==> src/rtl/alu_pkg.sv <==
// Shared definitions for the ALU sharing logic: ALU control codes,
// arbiter FSM states and the legality check for control codes.
package alu_pkg;

    typedef enum logic [3:0] {
        ALU_OP_AND = 4'b0000,
        ALU_OP_OR  = 4'b0001,
        ALU_OP_ADD = 4'b0010,
        ALU_OP_SUB = 4'b0110,
        ALU_OP_SLT = 4'b0111,
        ALU_OP_NOR = 4'b1100
    } alu_op_t;

    typedef enum logic [1:0] {
        IDLE = 2'd0,
        EXEC = 2'd1,
        RESP = 2'd2
    } arb_state_t;

    // True when the control code is one the ALU implements.
    function automatic logic is_legal_op(input logic [3:0] ctrl);
        logic legal;
        case (ctrl)
            ALU_OP_AND, ALU_OP_OR, ALU_OP_ADD,
            ALU_OP_SUB, ALU_OP_SLT, ALU_OP_NOR: legal = 1'b1;
            default:                            legal = 1'b0;
        endcase
        return legal;
    endfunction

endpackage

==> src/rtl/rr_arbiter.sv <==
// Combinational round-robin grant: picks the first requester at or after
// ptr, searching upward and wrapping. The pointer itself lives in the caller.
module rr_arbiter
    import alu_pkg::*;
#(
    parameter int N     = 2,
    parameter int IDX_W = (N > 1) ? $clog2(N) : 1
) (
    input  logic [N-1:0]     req,
    input  logic [IDX_W-1:0] ptr,
    output logic [N-1:0]     grant,
    output logic [IDX_W-1:0] grant_idx
);

    // Scan the N positions starting at ptr; the first valid one wins.
    always_comb begin
        logic             w_found;
        logic [IDX_W-1:0] w_idx;
        grant     = '0;
        grant_idx = '0;
        w_found   = 1'b0;
        w_idx     = '0;
        for (int i = 0; i < N; i++) begin
            w_idx = IDX_W'((int'(ptr) + i) % N);
            if (!w_found && req[w_idx]) begin
                w_found          = 1'b1;
                grant[w_idx]     = 1'b1;
                grant_idx        = w_idx;
            end else begin
                w_found = w_found;
            end
        end
    end

endmodule

==> src/rtl/alu_arbiter.sv <==
// Shares one combinational ALU between NUM_REQ requesters. A request is
// accepted in IDLE, its operands drive the ALU for one EXEC cycle, and the
// captured result is held in RESP until the owning requester accepts it.
module alu_arbiter
    import alu_pkg::*;
#(
    parameter int NUM_REQ = 2,
    parameter int WIDTH   = 32
) (
    input  logic                            clk,
    input  logic                            rst_n,
    input  logic [NUM_REQ-1:0]              req_valid,
    output logic [NUM_REQ-1:0]              req_ready,
    input  logic [NUM_REQ-1:0][WIDTH-1:0]   req_a,
    input  logic [NUM_REQ-1:0][WIDTH-1:0]   req_b,
    input  logic [NUM_REQ-1:0][3:0]         req_ctrl,
    output logic [WIDTH-1:0]                alu_a,
    output logic [WIDTH-1:0]                alu_b,
    output logic [3:0]                      alu_ctrl,
    input  logic [WIDTH-1:0]                alu_result,
    input  logic                            alu_zero,
    output logic [NUM_REQ-1:0]              rsp_valid,
    input  logic [NUM_REQ-1:0]              rsp_ready,
    output logic [WIDTH-1:0]                rsp_result,
    output logic                            rsp_zero,
    output logic                            rsp_err
);

    localparam int IDX_W = (NUM_REQ > 1) ? $clog2(NUM_REQ) : 1;

    arb_state_t           r_state;
    arb_state_t           w_next_state;
    logic [IDX_W-1:0]     r_ptr;
    logic [IDX_W-1:0]     r_owner;
    logic                 r_err;
    logic [WIDTH-1:0]     r_alu_a;
    logic [WIDTH-1:0]     r_alu_b;
    logic [3:0]           r_alu_ctrl;
    logic [NUM_REQ-1:0]   r_rsp_valid;
    logic [WIDTH-1:0]     r_rsp_result;
    logic                 r_rsp_zero;
    logic                 r_rsp_err;

    logic [NUM_REQ-1:0]   w_grant;
    logic [IDX_W-1:0]     w_grant_idx;
    logic [IDX_W-1:0]     w_ptr_next;
    logic                 w_handshake;
    logic                 w_rsp_done;
    logic                 w_legal;

    rr_arbiter #(
        .N     (NUM_REQ),
        .IDX_W (IDX_W)
    ) u_rr_arbiter (
        .req       (req_valid),
        .ptr       (r_ptr),
        .grant     (w_grant),
        .grant_idx (w_grant_idx)
    );

    assign w_handshake = (r_state == IDLE) && (|w_grant);
    assign w_rsp_done  = (r_state == RESP) && rsp_ready[r_owner];
    assign w_legal     = is_legal_op(req_ctrl[w_grant_idx]);

    assign alu_a      = r_alu_a;
    assign alu_b      = r_alu_b;
    assign alu_ctrl   = r_alu_ctrl;
    assign rsp_valid  = r_rsp_valid;
    assign rsp_result = r_rsp_result;
    assign rsp_zero   = r_rsp_zero;
    assign rsp_err    = r_rsp_err;

    // Pointer advances to the slot just past the winner, wrapping at NUM_REQ.
    always_comb begin
        w_ptr_next = '0;
        if (w_grant_idx == IDX_W'(NUM_REQ - 1)) begin
            w_ptr_next = '0;
        end else begin
            w_ptr_next = w_grant_idx + IDX_W'(1);
        end
    end

    // Accept is offered only to the winner, only in IDLE, and never during reset.
    always_comb begin
        req_ready = '0;
        if ((r_state == IDLE) && rst_n) begin
            req_ready = w_grant;
        end else begin
            req_ready = '0;
        end
    end

    // FSM state register.
    always_ff @(posedge clk or negedge rst_n) begin
        if (!rst_n) begin
            r_state <= IDLE;
        end else begin
            r_state <= w_next_state;
        end
    end

    // FSM next-state: IDLE -> EXEC on accept, EXEC -> RESP, RESP -> IDLE on owner accept.
    always_comb begin
        w_next_state = r_state;
        case (r_state)
            IDLE:    w_next_state = w_handshake ? EXEC : IDLE;
            EXEC:    w_next_state = RESP;
            RESP:    w_next_state = w_rsp_done ? IDLE : RESP;
            default: w_next_state = IDLE;
        endcase
    end

    // Operand latch on accept, result capture after EXEC, response release on accept.
    always_ff @(posedge clk or negedge rst_n) begin
        if (!rst_n) begin
            r_ptr        <= '0;
            r_owner      <= '0;
            r_err        <= 1'b0;
            r_alu_a      <= '0;
            r_alu_b      <= '0;
            r_alu_ctrl   <= 4'b0000;
            r_rsp_valid  <= '0;
            r_rsp_result <= '0;
            r_rsp_zero   <= 1'b0;
            r_rsp_err    <= 1'b0;
        end else begin
            case (r_state)
                IDLE: begin
                    if (w_handshake) begin
                        r_alu_a    <= req_a[w_grant_idx];
                        r_alu_b    <= req_b[w_grant_idx];
                        // Illegal codes still run, but the ALU sees a harmless AND.
                        r_alu_ctrl <= w_legal ? req_ctrl[w_grant_idx] : ALU_OP_AND;
                        r_err      <= ~w_legal;
                        r_owner    <= w_grant_idx;
                        r_ptr      <= w_ptr_next;
                    end else begin
                        r_ptr <= r_ptr;
                    end
                end
                EXEC: begin
                    r_rsp_valid  <= NUM_REQ'(1) << r_owner;
                    r_rsp_result <= r_err ? '0 : alu_result;
                    r_rsp_zero   <= r_err ? 1'b1 : alu_zero;
                    r_rsp_err    <= r_err;
                end
                RESP: begin
                    if (w_rsp_done) begin
                        r_rsp_valid <= '0;
                    end else begin
                        r_rsp_valid <= r_rsp_valid;
                    end
                end
                default: begin
                    r_rsp_valid <= '0;
                end
            endcase
        end
    end

endmodule

==> config.mk <==
export PLATFORM = ihp-sg13g2
export DESIGN_NAME = alu_arbiter
export DESIGN_NICKNAME = d
export VERILOG_FILES = /design/src/rtl/alu_pkg.sv /design/src/rtl/rr_arbiter.sv /design/src/rtl/alu_arbiter.sv
export SDC_FILE = /design/constraint.sdc
export NUM_CORES = 1
export LEC_CHECK = 0
export ABC_CLOCK_PERIOD_IN_PS = 1800
export BUFFER_PORTS_ARGS = -buffer_cell sg13g2_buf_2
export CORE_MARGIN = 20
export CORE_UTILIZATION = 35
export CTS_CLUSTER_DIAMETER = 150
export DETAILED_ROUTE_END_ITERATION = 10
export GPL_ROUTABILITY_DRIVEN = 0
export PLACE_DENSITY = 0.71
export SLEW_MARGIN = 15
export SYNTH_ARGS = -nofsm -noshare
export SYNTH_HDL_FRONTEND = slang
export SYNTH_SLANG_ARGS = --single-unit
export TNS_END_PERCENT = 30
==> constraint.sdc <==
create_clock -name clk -period 1.8 [get_ports clk]
set_clock_uncertainty 0.1 [all_clocks]
set_input_delay 0.27 -clock clk [delete_from_list [all_inputs] [get_ports clk]]
set_output_delay 0.27 -clock clk [all_outputs]
set_load 0.005 [all_outputs]
==> ihp-sg13g2_excerpts/config.mk <==
# From ihp-sg13g2/config.mk (excerpt)
# The design's config.mk overrides what is set with ?=.
export DONT_USE_CELLS += \
sg13g2_lgcp_1 \
sg13g2_sighold \
sg13g2_slgcp_1 \
sg13g2_dfrbp_2
export MIN_ROUTING_LAYER    ?= Metal2
export MAX_ROUTING_LAYER    ?= Metal5
==> ihp-sg13g2_excerpts/tech.lef <==
# From ihp-sg13g2/lef/sg13g2_tech.lef (excerpt)
LAYER Metal2
  TYPE ROUTING ;
  DIRECTION VERTICAL ;
  PITCH 0.48 ;
  WIDTH 0.20 ;
END Metal2
LAYER Metal3
  TYPE ROUTING ;
  DIRECTION HORIZONTAL ;
  PITCH 0.42 ;
  WIDTH 0.20 ;
END Metal3
LAYER Metal4
  TYPE ROUTING ;
  DIRECTION VERTICAL ;
  PITCH 0.48 ;
  WIDTH 0.20 ;
END Metal4
LAYER Metal5
  TYPE ROUTING ;
  DIRECTION HORIZONTAL ;
  PITCH 0.42 ;
  WIDTH 0.20 ;
END Metal5
# From ihp-sg13g2/lef/sg13g2_stdcell.lef (excerpt)
SITE CoreSite
  CLASS CORE ;
  SIZE 0.48 BY 3.78 ;
END CoreSite
==> ihp-sg13g2_excerpts/setRC.tcl <==
# From ihp-sg13g2/setRC.tcl (excerpt)
# kohm/um and pF/um, for estimates until the routed wires are extracted.
set_layer_rc -layer Metal2 -resistance 2.53519E-03 -capacitance 1.69121E-04
set_layer_rc -layer Metal3 -resistance 1.54329E-03 -capacitance 1.82832E-04
set_layer_rc -layer Metal4 -resistance 6.31424E-04 -capacitance 1.66454E-04
set_layer_rc -layer Metal5 -resistance 6.84051E-04 -capacitance 8.57431E-05
set_wire_rc -signal -resistance 2.07259E-03 -capacitance 1.73072E-04
set_wire_rc -clock -resistance 2.48603E-03 -capacitance 1.44812E-04
==> ihp-sg13g2_excerpts/cells.lib <==
/* Excerpt of the cell library that the flow read, with its values unchanged. Cells: for some kinds
   of gate, the type with the most instances after synthesis (run 1). Some cells of the worst setup
   path after layout (run 1) are included. Some of that path's arcs have their delay table, in full.
   Further tables are examples, with their first few index points only. Everything else is left out.
   */
/* ihp-sg13g2/lib/sg13g2_stdcell_typ_1p20V_25C.lib */
library (sg13g2_stdcell_typ_1p20V_25C) {
  delay_model : table_lookup;
  capacitive_load_unit (1,pf);
  leakage_power_unit : "1pW";
  time_unit : "1ns";
  voltage_unit : "1V";
  input_threshold_pct_fall : 50;
  input_threshold_pct_rise : 50;
  nom_temperature : 25;
  nom_voltage : 1.2;
  output_threshold_pct_fall : 50;
  output_threshold_pct_rise : 50;
  slew_lower_threshold_pct_fall : 20;
  slew_lower_threshold_pct_rise : 20;
  slew_upper_threshold_pct_fall : 80;
  slew_upper_threshold_pct_rise : 80;
  operating_conditions (sg13g2_stdcell_typ_1p20V_25C) {
    process : 1;
    temperature : 25;
    voltage : 1.2;
  }
  power_lut_template (POWER_7x7ds1) {
    variable_1 : input_transition_time;
    variable_2 : total_output_net_capacitance;
  }
  lu_table_template (TIMING_DELAY_7x7ds1) {
    variable_1 : input_net_transition;
    variable_2 : total_output_net_capacitance;
  }
  power_lut_template (passive_POWER_7x1ds1) {
    variable_1 : input_transition_time;
  }
  cell (sg13g2_dfrbpq_1) {
    area : 48.9888;
    cell_leakage_power : 510.516;
    pin (Q) {
      direction : "output";
      function : "IQ";
      timing () {
        related_pin : "CLK";
        timing_sense : non_unate;
        timing_type : rising_edge;
        cell_rise (TIMING_DELAY_7x7ds1) {
          index_1 ("0.0186, 0.0966, 0.174, 0.3294, 0.6408, 1.263, 2.5074");
          index_2 ("0.001, 0.0234, 0.039, 0.0648, 0.108, 0.18, 0.3");
          values ( \
            "0.156312, 0.221556, 0.264872, 0.336742, 0.456284, 0.655461, 0.98727", \
            "0.193883, 0.259702, 0.303134, 0.374646, 0.494267, 0.693571, 1.02603", \
            "0.219552, 0.28525, 0.328671, 0.400172, 0.519756, 0.718981, 1.05283", \
            "0.258003, 0.323679, 0.367198, 0.438686, 0.558207, 0.75734, 1.0894", \
            "0.313349, 0.378983, 0.422406, 0.494019, 0.613563, 0.812697, 1.14462", \
            "0.389671, 0.455303, 0.498808, 0.570266, 0.689911, 0.889149, 1.22102", \
            "0.492522, 0.55849, 0.601935, 0.673454, 0.793027, 0.992345, 1.32417" \
          );
        }
      }
    }
    pin (CLK) {
      direction : "input";
      capacitance : 0.00276968;
      rise_capacitance : 0.00296935;
      fall_capacitance : 0.00253673;
      internal_power () {
        rise_power (passive_POWER_7x1ds1) {
          index_1 ("0.0186, 0.0966");
          values ( \
            "0.0110468, 0.0106605" \
          );
        }
      }
    }
    pin (D) {
      direction : "input";
      capacitance : 0.00141962;
      rise_capacitance : 0.00140953;
      fall_capacitance : 0.00142972;
    }
    pin (RESET_B) {
      direction : "input";
      capacitance : 0.00508666;
      rise_capacitance : 0.00509659;
      fall_capacitance : 0.00507838;
    }
    ff (IQ,IQN) {
      clear : "RESET_B'";
      clocked_on : "CLK";
      next_state : "D";
    }
  }
  cell (sg13g2_mux2_1) {
    area : 18.144;
    cell_leakage_power : 246.339;
    pin (X) {
      direction : "output";
      function : "(!S*A0)+(S*A1)";
      internal_power () {
        related_pin : "S";
        rise_power (POWER_7x7ds1) {
          index_1 ("0.0186, 0.0966, 0.174");
          index_2 ("0.001, 0.0234, 0.039");
          values ( \
            "0.00907677, 0.00945737, 0.00948487", \
            "0.00898543, 0.00934673, 0.00940513", \
            "0.00895423, 0.00924473, 0.00930633" \
          );
        }
      }
    }
    pin (A0) {
      direction : "input";
      capacitance : 0.00278055;
      rise_capacitance : 0.00282301;
      fall_capacitance : 0.00273808;
    }
    pin (A1) {
      direction : "input";
      capacitance : 0.00288461;
      rise_capacitance : 0.0029269;
      fall_capacitance : 0.00284232;
    }
    pin (S) {
      direction : "input";
      capacitance : 0.00505031;
      rise_capacitance : 0.00509659;
      fall_capacitance : 0.00500403;
    }
  }
  cell (sg13g2_nand2b_1) {
    area : 9.072;
    cell_leakage_power : 128.618;
    pin (Y) {
      direction : "output";
      function : "!(!A_N*B)";
    }
    pin (A_N) {
      direction : "input";
      capacitance : 0.00224218;
      rise_capacitance : 0.0022721;
      fall_capacitance : 0.00221226;
    }
    pin (B) {
      direction : "input";
      capacitance : 0.00302537;
      rise_capacitance : 0.00314371;
      fall_capacitance : 0.00290704;
    }
  }
  cell (sg13g2_nand2b_2) {
    area : 14.5152;
    pin (Y) {
      direction : "output";
      function : "!(!A_N*B)";
      timing () {
        related_pin : "A_N";
        timing_sense : positive_unate;
        timing_type : combinational;
        cell_rise (TIMING_DELAY_7x7ds1) {
          index_1 ("0.0186, 0.0966, 0.174, 0.3294, 0.6408, 1.263, 2.5074");
          index_2 ("0.001, 0.0468, 0.078, 0.1296, 0.216, 0.36, 0.6");
          values ( \
            "0.0679004, 0.13623, 0.179769, 0.251552, 0.371601, 0.570745, 0.902864", \
            "0.107314, 0.176272, 0.219833, 0.291523, 0.411156, 0.610886, 0.943022", \
            "0.133942, 0.204032, 0.247426, 0.319054, 0.438709, 0.63826, 0.970171", \
            "0.172589, 0.24539, 0.288625, 0.359612, 0.479198, 0.677945, 1.0105", \
            "0.227716, 0.306691, 0.349367, 0.420226, 0.53914, 0.737793, 1.06937", \
            "0.300297, 0.393859, 0.437776, 0.508459, 0.626295, 0.824276, 1.15468", \
            "0.395982, 0.512954, 0.56183, 0.633135, 0.750151, 0.946037, 1.2761" \
          );
        }
      }
    }
    pin (A_N) {
      direction : "input";
      capacitance : 0.00219968;
      rise_capacitance : 0.00223209;
      fall_capacitance : 0.00216728;
    }
    pin (B) {
      direction : "input";
      capacitance : 0.00561566;
      rise_capacitance : 0.00570838;
      fall_capacitance : 0.00552294;
    }
  }
  cell (sg13g2_o21ai_1) {
    area : 9.072;
    cell_leakage_power : 126.64;
    pin (Y) {
      direction : "output";
      function : "!((A1+A2)*B1)";
    }
    pin (A1) {
      direction : "input";
      capacitance : 0.00337155;
      rise_capacitance : 0.00346418;
      fall_capacitance : 0.00327892;
    }
    pin (A2) {
      direction : "input";
      capacitance : 0.0033406;
      rise_capacitance : 0.00352754;
      fall_capacitance : 0.00315366;
    }
    pin (B1) {
      direction : "input";
      capacitance : 0.00320963;
      rise_capacitance : 0.00329962;
      fall_capacitance : 0.00311964;
    }
  }
}
# Cells and area after synthesis (run 1), for the excerpt's cell types
# synth_cells_by_type
cell,n,area_um2
mux2_1,133,2413.2
dfrbpq_1,109,5339.8
nand2b_1,41,372.0
o21ai_1,38,344.7
nand2b_2,2,29.0
other types (24),109,1173.9
total,432,9672.5

# Worst setup path after layout (run 1), arc by arc
# Loads are pin plus wire capacitance. Wire resistance can move a delay away from a plain table lookup.
# layout_path_start
path_kind,register to output
launch_clk_at_ns,0.2930
# layout_arcs
cell,pins,edges,wire_delay_in_ns,in_slew_ns,fanout,load_pF,cell_delay_ns
dfrbpq_1,CLK->Q,rise->rise,0.0000,0.0294,3,0.0178,0.2103
nand2b_2,A_N->Y,rise->rise,0.0004,0.0801,2,0.0107,0.1135
and2_1,B->X,rise->rise,0.0000,0.0403,6,0.0384,0.1899
buf_2,A->X,rise->rise,0.0007,0.1623,8,0.0614,0.2056
and3_1,C->X,rise->rise,0.0015,0.1318,1,0.0067,0.1609
buf_2,A->X,rise->rise,0.0001,0.0458,1,0.0087,0.0810
# layout_capture
arrival_ns,1.2569
required_ns,1.4300
path_slack_ns,0.1731

==> flow_summary_export.csv, run 1 <==
group,metric,value,unit
detailed_routing,routedWlPerCell,30.5,um
pwr,leakage,975,nW
synthesis,syn_area,9670,um2
outcome,violations,"max-fanout violations",
critical_path,worstPathMaxFanout,8,
synthesis,synth-compound-area-share,4.65,%
critical_path,crit_path_end_kind,"primary output",
pwr,p_per_area,789,nW/um2
detailed_routing,dr_total_vias,4125,
global_route,grtUsagemetal4,0.0844,%
critical_path,required,1430,ps
floorplan,io_pins,281,
detailed_routing,drt_iter0_markers,157,
global_route,antenna_found_initial,0,
synthesis,synth_seq_cells,109,
floorplan,die_y,206,um
critical_path,rr_startpoint,"r_ptr$_DFFE_PN0P_",
critical_path,critical_path.startpoint,"r_ptr$_DFFE_PN0P_",
clocking,cts_sinks,109,
clocking,path_clk_slew,30,ps
floorplan,die_w,206,um
synthesis,synth_xor_area_share,0,%
min_path,holdPathStages,3,
outcome,status,"complete, but fails checks",
critical_path,crit_path_end,"req_ready[1]",
sta,finalCritPeriodShare,90.4,%
synthesis,syn_nets,607,
clocking,cts_tree,"built",
critical_path,critPathSlowestCell,"dfrbpq_1",
detailed_routing,final_antenna_net_count,0,
synthesis,yosys.area_share.simple,9.66,%
finish,nFillCells,1550,
sta,rsz0062_at_grt,"no",
sta,relSlewSlack,90.1,%
detailed_routing,drt-total-wl,23.4,mm
synthesis,synth_top_cell_by_area,"dfrbpq_1",
synthesis,netlist_top_cells_area,"dfrbpq_1, mux2_1, nand2b_1, o21ai_1, buf_8",
finish,n_antenna_cell,0,
global_route,gr-usage-metal2,17.0,%
detailed_routing,viasPerCell,5.39,
clocking,postCtsSetupRepairBufs,0,
global_route,busiest_layer,"Metal2",
clocking,h-tree-depth,4,
synthesis,synthMuxAreaShare,24.9,%
sta,slew_viol_final,0,
global_route,grt_pass1_wl,34.1,mm
critical_path,crit_arrival,1260,ps
synthesis,synth.distinct_cells,29,
finish,areaGrowthSynthToFinish,34.2,%
sta,post-route-min-period,1630,ps
clocking,ctsResizeCount,0,
global_route,grt_use_metal3,12.7,%
global_route,gr-total-overflow,0,
sta,setup_tns,0,ps
detailed_routing,first_pass_iters,4,
synthesis,ys.flop_type,"dfrbpq_1",
floorplan,fp-row-count,43,
synthesis,yosysSeqAreaShare,55.2,%
synthesis,synth.top_cells.by_count,"mux2_1, dfrbpq_1, nand2_1, nand2b_1, o21ai_1",
critical_path,ff2ff_path_depth,6,
sta,setup_viol,0,
finish,layout-drive-gt1-share,41.3,%
floorplan,dieArea,42500,um2
critical_path,worstSetupPathType,"reg -> out",
sta,drv_fanout,1,
detailed_routing,drc,0,
min_path,hp-class,"in -> reg",
synthesis,syn_inst,432,
sta,fin_hold_ws,46.8,ps
global_route,grt_max_degree,17,
synthesis,avgSynthCellArea,22.4,um2
clocking,hold_buffers,0,
sta,worst_pin_slew,249,ps
critical_path,worst_path_most_repeated_cell,"buf_2",
place,portBuffers,280,
synthesis,synth_top_area_share,55.2,%
finish,layout.nets,940,
global_route,grt_pass1_vias,4647,
place,hpwl,19.7,mm
synthesis,synth_most_common_cell,"mux2_1",
clocking,clockBufferDepth,2,
critical_path,crit_path_cell_trace,"nand2b_2, and2_1, buf_2, and3_1, buf_2",
critical_path,rr_endpoint,"alu_a[7]$_DFFE_PN0P_",
critical_path,rrSetupSlack,410,ps
critical_path,slowest_delay,210,ps
floorplan,start_util,35.8,%
floorplan,nWellTaps,0,
global_route,grtUsageTotal,7.34,%
floorplan,core_area,27000,um2
clocking,insertion_delay,290,ps
critical_path,cp-start-kind,"flip-flop",
flow_run,max_cap_violations,0,
clocking,cts-root-buf,"buf_8",
synthesis,ys_warn_count,1,
clocking,cts-buffers-inserted,17,
sta,fmax,0.615,GHz
synthesis,synth_comb_area_leader,"multiplexers",
sta,finalHoldViolCount,0,
pwr,ir_drop,0.0203,V
-- registers in the layout, summed over array words and instances (netlist names), 2 cells and up --
register    cells
r_state         2
alu_b          32
rsp_valid       2
alu_a          32
alu_ctrl        4
rsp_result     32
-- cell type report --
cell class                      instances  area (um2)  area share (%)
Sequential cell                       109        5340            41.1
Multi-Input combinational cell        289        3800            29.3
Clock buffer                           17         749            5.77
Timing Repair Buffer                  342        3030            23.4
Inverter                                6        45.4           0.349
Clock inverter                          3        16.3           0.126
-- logic make-up (layout without fill, tap and decap cells) --
family,count (synthesis),count (layout)
compound gates,48,48
buf+inv,34,368
flops,109,109
mux,133,133
simple gates,108,108
-- how the worst min path moves through the flow --
stage | from | end | slack [ps]
finish | alu_result[29] | rsp_result[29]$_DFFE_PN0P_ | 50
global route | alu_result[6] | rsp_result[6]$_DFFE_PN0P_ | 20
CTS | alu_result[29] | rsp_result[29]$_DFFE_PN0P_ | 20
detailed placement | rsp_result[4]$_DFFE_PN0P_ | rsp_result[4]$_DFFE_PN0P_ | 170
global placement | rsp_result[14]$_DFFE_PN0P_ | rsp_result[14]$_DFFE_PN0P_ | 170
floorplan | rsp_result[0]$_DFFE_PN0P_ | rsp_result[0]$_DFFE_PN0P_ | 170
-- metrics by stage --
stage	cells	area, um2	power, W	utilization [%]	setup WS, ps
finish	766	13000	0.0102	48.1	173
global route	766	13000	0.0108	48.1	87.2
CTS	766	13000	0.0104	48.1	46.4
detailed placement	746	12200	0.00831	45.2	300
global placement	746	12200	0.00826	45.2	333
floorplan	432	9670	0.00704	-	726
-- placed cells by master, fill, tap and decap left out, drive strengths merged, types with 5 or more instances in the layout --
| cell type | instances |
|---|---|
| nor2 | 5 |
| buf | 359 |
| nand2 | 42 |
| a21oi | 7 |
| dfrbpq | 109 |
| inv | 9 |
| o21ai | 38 |
| nand2b | 43 |
| mux2 | 133 |
-- layer usage --
metal   wire length [um]  vias up  part of all wire (%)
Metal5                 0        -                     0
Metal4               270        0                   1.2
Metal3             11300       32                    48
Metal2             11800     1840                    51
Metal1                 -     2253                     -
-- critical path: cells and delay by family (launching register included) --
family | cells | cell delay (ps)
simple gates | 3 | 460
buf+inv | 2 | 290
flops | 1 | 210
-- power breakdown --
group | switching, W | internal, W | total, W
Combinational | 0.00126 | 0.00178 | 0.00304
Clock | 0.000680 | 0.00133 | 0.00202
Sequential | 0.000360 | 0.00483 | 0.00519
(Power assumes the default switching activity.)
==> run 2, diff against run 1 <==
--- a/config.mk
+++ b/config.mk
@@ -7,12 +7,16 @@
 export LEC_CHECK = 0
 export ABC_CLOCK_PERIOD_IN_PS = 1800
 export BUFFER_PORTS_ARGS = -buffer_cell sg13g2_buf_2
+export CELL_PAD_IN_SITES_DETAIL_PLACEMENT = 0
+export CELL_PAD_IN_SITES_GLOBAL_PLACEMENT = 1
 export CORE_MARGIN = 20
 export CORE_UTILIZATION = 35
 export CTS_CLUSTER_DIAMETER = 150
+export CTS_CLUSTER_SIZE = 4
 export DETAILED_ROUTE_END_ITERATION = 10
 export GPL_ROUTABILITY_DRIVEN = 0
-export PLACE_DENSITY = 0.71
+export PLACE_DENSITY = 0.85
+export REMOVE_ABC_BUFFERS = 1
 export SLEW_MARGIN = 15
 export SYNTH_ARGS = -nofsm -noshare
 export SYNTH_HDL_FRONTEND = slang
==> run 2 against run 1 <==
The run still ends with max-fanout violations unresolved. First-iteration DRC count is 4.5% higher. Via count rose by 1.6%. Global-route usage is 0.076 points higher. Flip-flop and latch count did not move. Clock power is essentially flat. Largest power group unchanged.
==> flow_summary_export.csv, run 2 (synthesized netlist as in run 1, its figures left out) <==
group,metric,value,unit
outcome,status,"complete, but fails checks",
outcome,violations,"max-fanout violations",
detailed_routing,viasPerCell,5.40,
clocking,insertion_delay,310,ps
pwr,p_switching,0.00233,W
sta,fmax,0.614,GHz
clocking,h-tree-depth,4,
critical_path,worstSetupPathType,"reg -> out",
flow_run,max_cap_violations,0,
place,dp_slack,327,ps
sta,rsz0062_at_grt,"no",
floorplan,core_area,27000,um2
detailed_routing,dr_total_vias,4193,
sta,relSlewSlack,90.1,%
critical_path,crit_arrival,1260,ps
place,hpwl,20.3,mm
global_route,gr-total-overflow,0,
global_route,grtUsageTotal,7.41,%
critical_path,crit_path_end,"req_ready[1]",
floorplan,die_y,206,um
floorplan,start_util,35.8,%
sta,finalCritPeriodShare,90.5,%
critical_path,crit_path_end_kind,"primary output",
clocking,postCtsSetupRepairBufs,0,
detailed_routing,first_pass_iters,4,
floorplan,fp-row-count,43,
sta,setup_ws,171,ps
floorplan,die_w,206,um
sta,post-route-min-period,1630,ps
critical_path,rr_endpoint,"alu_b[18]$_DFFE_PN0P_",
detailed_routing,drt_iter0_markers,164,
finish,layout_commonest_cell,"buf_2",
clocking,cts_tree,"built",
global_route,grt_max_degree,17,
detailed_routing,drt-total-wl,24.2,mm
pwr,p_per_area,783,nW/um2
critical_path,rrSetupSlack,380,ps
clocking,cts_sinks,109,
clocking,cts-buffers-inserted,17,
global_route,grt_pass1_vias,4646,
floorplan,nWellTaps,0,
sta,slew_viol_final,0,
critical_path,worstPathMaxFanout,6,
clocking,ctsResizeCount,0,
critical_path,ff2ff_path_depth,7,
min_path,hp-class,"in -> reg",
pwr,pwr-share-clk,19.6,%
critical_path,cp-start-kind,"flip-flop",
detailed_routing,drc,0,
pwr,pwr-share-comb,29.9,%
place,portBuffers,280,
pwr,ir_drop,0.00911,V
global_route,antenna_found_initial,0,
finish,final_core_util,48.8,%
sta,worst_pin_slew,249,ps
critical_path,required,1430,ps
floorplan,dieArea,42500,um2
sta,drv_fanout,1,
detailed_routing,final_antenna_net_count,0,
floorplan,io_pins,281,
global_route,grt_pass1_wl,34.3,mm
finish,areaGrowthSynthToFinish,36.1,%
finish,nFillCells,1525,
clocking,clockBufferDepth,2,
finish,n_antenna_cell,0,
clocking,hold_buffers,0,
finish,layout.nets,951,
critical_path,rr_startpoint,"r_ptr$_DFFE_PN0P_",
sta,fin_hold_ws,48.3,ps
detailed_routing,routedWlPerCell,31.2,um
sta,finalHoldViolCount,0,
pwr,p_int,0.00798,W
critical_path,critical_path.startpoint,"r_ptr$_DFFE_PN0P_",
clocking,path_clk_slew,30,ps
finish,fin_area,13200,um2
clocking,cts-root-buf,"buf_8",
pwr,seqPwrFrac,50.5,%
finish,final_cell_mix,"buf_2, mux2_1, dfrbpq_1",
place,dp_cells,748,
pwr,power.share.switching,22.6,%
sta,setup_viol,0,
finish,layout-drive-gt1-share,40.8,%
place,dpl_cell_area,12300,um2
pwr,leakage,972,nW
finish,final_cells,777,
-- run 2: changes by cell type in the layout (fill, tap and decap cells not counted), sizes merged --
cell	before	now
buf	359	361
dlygate4sd3	0	9
-- run 2: through the flow --
| step | power [W] | setup TNS [ps] |
|---|---|---|
| after floorplan | 0.00679 | -14350 |
| after global placement | 0.00831 | 0 |
| after detailed placement | 0.00835 | 0 |
| after CTS | 0.0104 | 0 |
| after global routing | 0.0108 | 0 |
| final | 0.0103 | 0 |
-- run 2: layout make-up --
| cell class | count | area, um2 | area share (%) |
|---|---|---|---|
| Clock inverter | 3 | 16.3 | 0.124 |
| Multi-Input combinational cell | 289 | 3800 | 28.8 |
| Timing Repair Buffer | 353 | 3220 | 24.4 |
| Clock buffer | 17 | 749 | 5.69 |
| Inverter | 6 | 45.4 | 0.345 |
| Sequential cell | 109 | 5340 | 40.6 |
-- run 2: how the worst min path moves through the flow --
| stage | from | endpoint | slack [ps] | cells after the start |
|---|---|---|---|---|
| after floorplan | rsp_result[0]$_DFFE_PN0P_ | rsp_result[0]$_DFFE_PN0P_ | 170 | 2 |
| after global placement | rsp_result[3]$_DFFE_PN0P_ | rsp_result[3]$_DFFE_PN0P_ | 170 | 2 |
| after detailed placement | rsp_result[6]$_DFFE_PN0P_ | rsp_result[6]$_DFFE_PN0P_ | 170 | 2 |
| final | alu_result[2] | rsp_result[2]$_DFFE_PN0P_ | 50 | 3 |
| after CTS | alu_result[2] | rsp_result[2]$_DFFE_PN0P_ | 20 | 3 |
| after global routing | alu_result[14] | rsp_result[14]$_DFFE_PN0P_ | 20 | 3 |
-- run 2: power by group through the flow --
stage	clock network, W	registers, W	logic [W]
2_1_floorplan	0	0.00521	0.00158
3_3_place_gp	0	0.00523	0.00308
3_5_place_dp	0	0.00524	0.00311
4_1_cts	0.00206	0.00522	0.00311
5_1_grt	0.00217	0.00531	0.00337
6_report	0.00202	0.00521	0.00308
-- run 2: critical path, cell delays in order (launching register included) --
cell and delay [ps]:
dfrbpq_1 220, nand2b_2 120, and2_1 140, buf_1 220, and3_1 180, buf_2 80
-- run 2: metal layers --
metal / GRT usage [%] / up-vias / wire, um
Metal4: 0 / 0 / 164
Metal1: - / 2273 / -
Metal2: 16.8 / 1895 / 12100
Metal3: 13.2 / 25 / 12000
Metal5: 0 / - / 0
==> run 3, diff against run 2 <==
--- a/config.mk
+++ b/config.mk
@@ -10,12 +10,12 @@
 export CELL_PAD_IN_SITES_DETAIL_PLACEMENT = 0
 export CELL_PAD_IN_SITES_GLOBAL_PLACEMENT = 1
 export CORE_MARGIN = 20
-export CORE_UTILIZATION = 35
+export CORE_UTILIZATION = 41
 export CTS_CLUSTER_DIAMETER = 150
 export CTS_CLUSTER_SIZE = 4
 export DETAILED_ROUTE_END_ITERATION = 10
 export GPL_ROUTABILITY_DRIVEN = 0
-export PLACE_DENSITY = 0.85
+export PLACE_DENSITY = 0.95
 export REMOVE_ABC_BUFFERS = 1
 export SLEW_MARGIN = 15
 export SYNTH_ARGS = -nofsm -noshare
==> run 3 against run 2 <==
The run still ends with max-fanout violations unresolved. Largest cell class unchanged. Setup slack gained 130 ps. Utilization rose by 9.2 points. Critical endpoint unchanged. Die area shrank 12%. Highest routed layer unchanged. Via count decreased by 1.0%. Final cell count decreased by 1.0%. Combinational power about the same. First-iteration DRC count up 1.2%. Fmax is 8.8% higher. Sequential power barely moved. Count of clock-buffer cells in the layout did not move.
==> flow_summary_export.csv, run 3 (synthesized netlist as in run 1, its figures left out) <==
group,metric,value,unit
pwr,p_per_area,789,nW/um2
global_route,grt_max_degree,17,
finish,final_cell_mix,"buf_2, mux2_1, dfrbpq_1",
sta,worst_pin_slew,270,ps
pwr,leakage,697,nW
detailed_routing,first_pass_iters,4,
floorplan,start_util,42.9,%
detailed_routing,drt_iter0_markers,166,
finish,nFillCells,1184,
pwr,p_int,0.00799,W
finish,multi_input_area,3800,um2
finish,layout_commonest_cell,"buf_2",
detailed_routing,viasPerCell,5.40,
finish,ff_latch_area,5340,um2
detailed_routing,routedWlPerCell,31.7,um
outcome,status,"complete, but fails checks",
critical_path,required,1430,ps
finish,final_cells,769,
floorplan,die_w,194,um
critical_path,crit_path_end_kind,"primary output",
global_route,gr-total-overflow,0,
detailed_routing,drt-total-wl,24.4,mm
critical_path,worstPathMaxFanout,8,
sta,rsz0062_at_grt,"no",
pwr,total_power,0.0103,W
place,hpwl,20.9,mm
pwr,power.share.switching,22.6,%
floorplan,die_y,194,um
sta,setup_viol,0,
min_path,hp-class,"in -> reg",
sta,finalCritPeriodShare,83.2,%
detailed_routing,final_antenna_net_count,0,
sta,setup_ws,303,ps
clocking,clockBufferDepth,2,
place,dp_cells,749,
critical_path,worstSetupPathType,"reg -> out",
floorplan,core_area,22600,um2
floorplan,nWellTaps,0,
sta,slew_viol_final,0,
clocking,cts_sinks,109,
clocking,cts_tree,"built",
sta,relSlewSlack,89.2,%
global_route,grtUsageTotal,8.62,%
clocking,cts-buffers-inserted,17,
pwr,seqPwrFrac,50.7,%
pwr,p_switching,0.00233,W
sta,fmax,0.668,GHz
critical_path,crit_arrival,1130,ps
clocking,cts-root-buf,"buf_8",
detailed_routing,dr_total_vias,4150,
pwr,ir_drop,0.0146,V
floorplan,fp-row-count,39,
floorplan,dieArea,37500,um2
finish,n_antenna_cell,0,
place,dp_slack,199,ps
pwr,pwr-share-comb,30.0,%
clocking,ctsResizeCount,0,
global_route,antenna_found_initial,0,
finish,layout.nets,943,
flow_run,max_cap_violations,0,
place,portBuffers,280,
critical_path,cp-start-kind,"flip-flop",
finish,layout-drive-gt1-share,41.4,%
sta,post-route-min-period,1500,ps
sta,finalHoldViolCount,0,
clocking,h-tree-depth,4,
pwr,pwr-share-clk,19.3,%
sta,drv_fanout,1,
finish,areaGrowthSynthToFinish,35.4,%
global_route,grt_pass1_wl,35.6,mm
clocking,path_clk_slew,30,ps
clocking,hold_buffers,0,
clocking,insertion_delay,300,ps
global_route,grt_pass1_vias,4774,
outcome,violations,"max-fanout violations",
detailed_routing,drc,0,
floorplan,io_pins,281,
clocking,postCtsSetupRepairBufs,0,
## run 3: cell types whose count changed in the layout (fill, tap and decap cells not counted), sizes merged
cell         delta
dlygate4sd3     -9
buf             +1
## run 3: layout make-up
| cell class | count | share of cell area (%) |
|---|---|---|
| Sequential cell | 109 | 40.8 |
| Multi-Input combinational cell | 289 | 29.0 |
| Timing Repair Buffer | 345 | 24.0 |
| Clock buffer | 17 | 5.72 |
| Inverter | 6 | 0.346 |
| Clock inverter | 3 | 0.125 |
## run 3: final timing paths
check | from | end | slack (ps) | cells after the start
worst max-delay path | r_ptr$_DFFE_PN0P_ | req_ready[1] | 300 | 4
worst min-delay path | alu_result[2] | rsp_result[2]$_DFFE_PN0P_ | 50 | 3
worst max register to register | r_ptr$_DFFE_PN0P_ | alu_a[0]$_DFFE_PN0P_ | 310 | 6
worst min register to register | rsp_result[11]$_DFFE_PN0P_ | rsp_result[11]$_DFFE_PN0P_ | 190 | 2
max in group asynchronous | rst_n | rsp_result[23]$_DFFE_PN0P_ | 920 | 4
min in group asynchronous | rst_n | alu_b[3]$_DFFE_PN0P_ | 250 | 2
## run 3: power by group through the flow
stage	registers, W	logic, W	clock network (W)
after global routing	0.00533	0.00337	0.00211
after CTS	0.00525	0.00313	0.00203
final	0.00523	0.00310	0.00199
after detailed placement	0.00526	0.00314	0
after global placement	0.00523	0.00304	0
after floorplan	0.00521	0.00158	0
## run 3: metal layers
| metal | wire length (um) | global-route usage (%) |
|---|---|---|
| Metal4 | 177 | 0 |
| Metal3 | 11700 | 14.8 |
| Metal2 | 12400 | 20.3 |
| Metal5 | 0 | 0 |
## run 3: worst max-delay path, stage by stage (launching register included)
cell      delay (ps)
dfrbpq_1         200
nand2b_2         110
and2_1           260
and3_1           180
buf_2             80
## run 3: per-stage QoR
stage               cell area, um2  setup TNS (ps)  util [%]  hold WS [ps]
global route                 13100               0      58.0          31.0
finish                       13100               0      58.0          47.4
global placement             12300               0      54.6           171
detailed placement           12300               0      54.6           176
floorplan                     9180          -14350         -           170
CTS                          13100               0      58.0          26.1
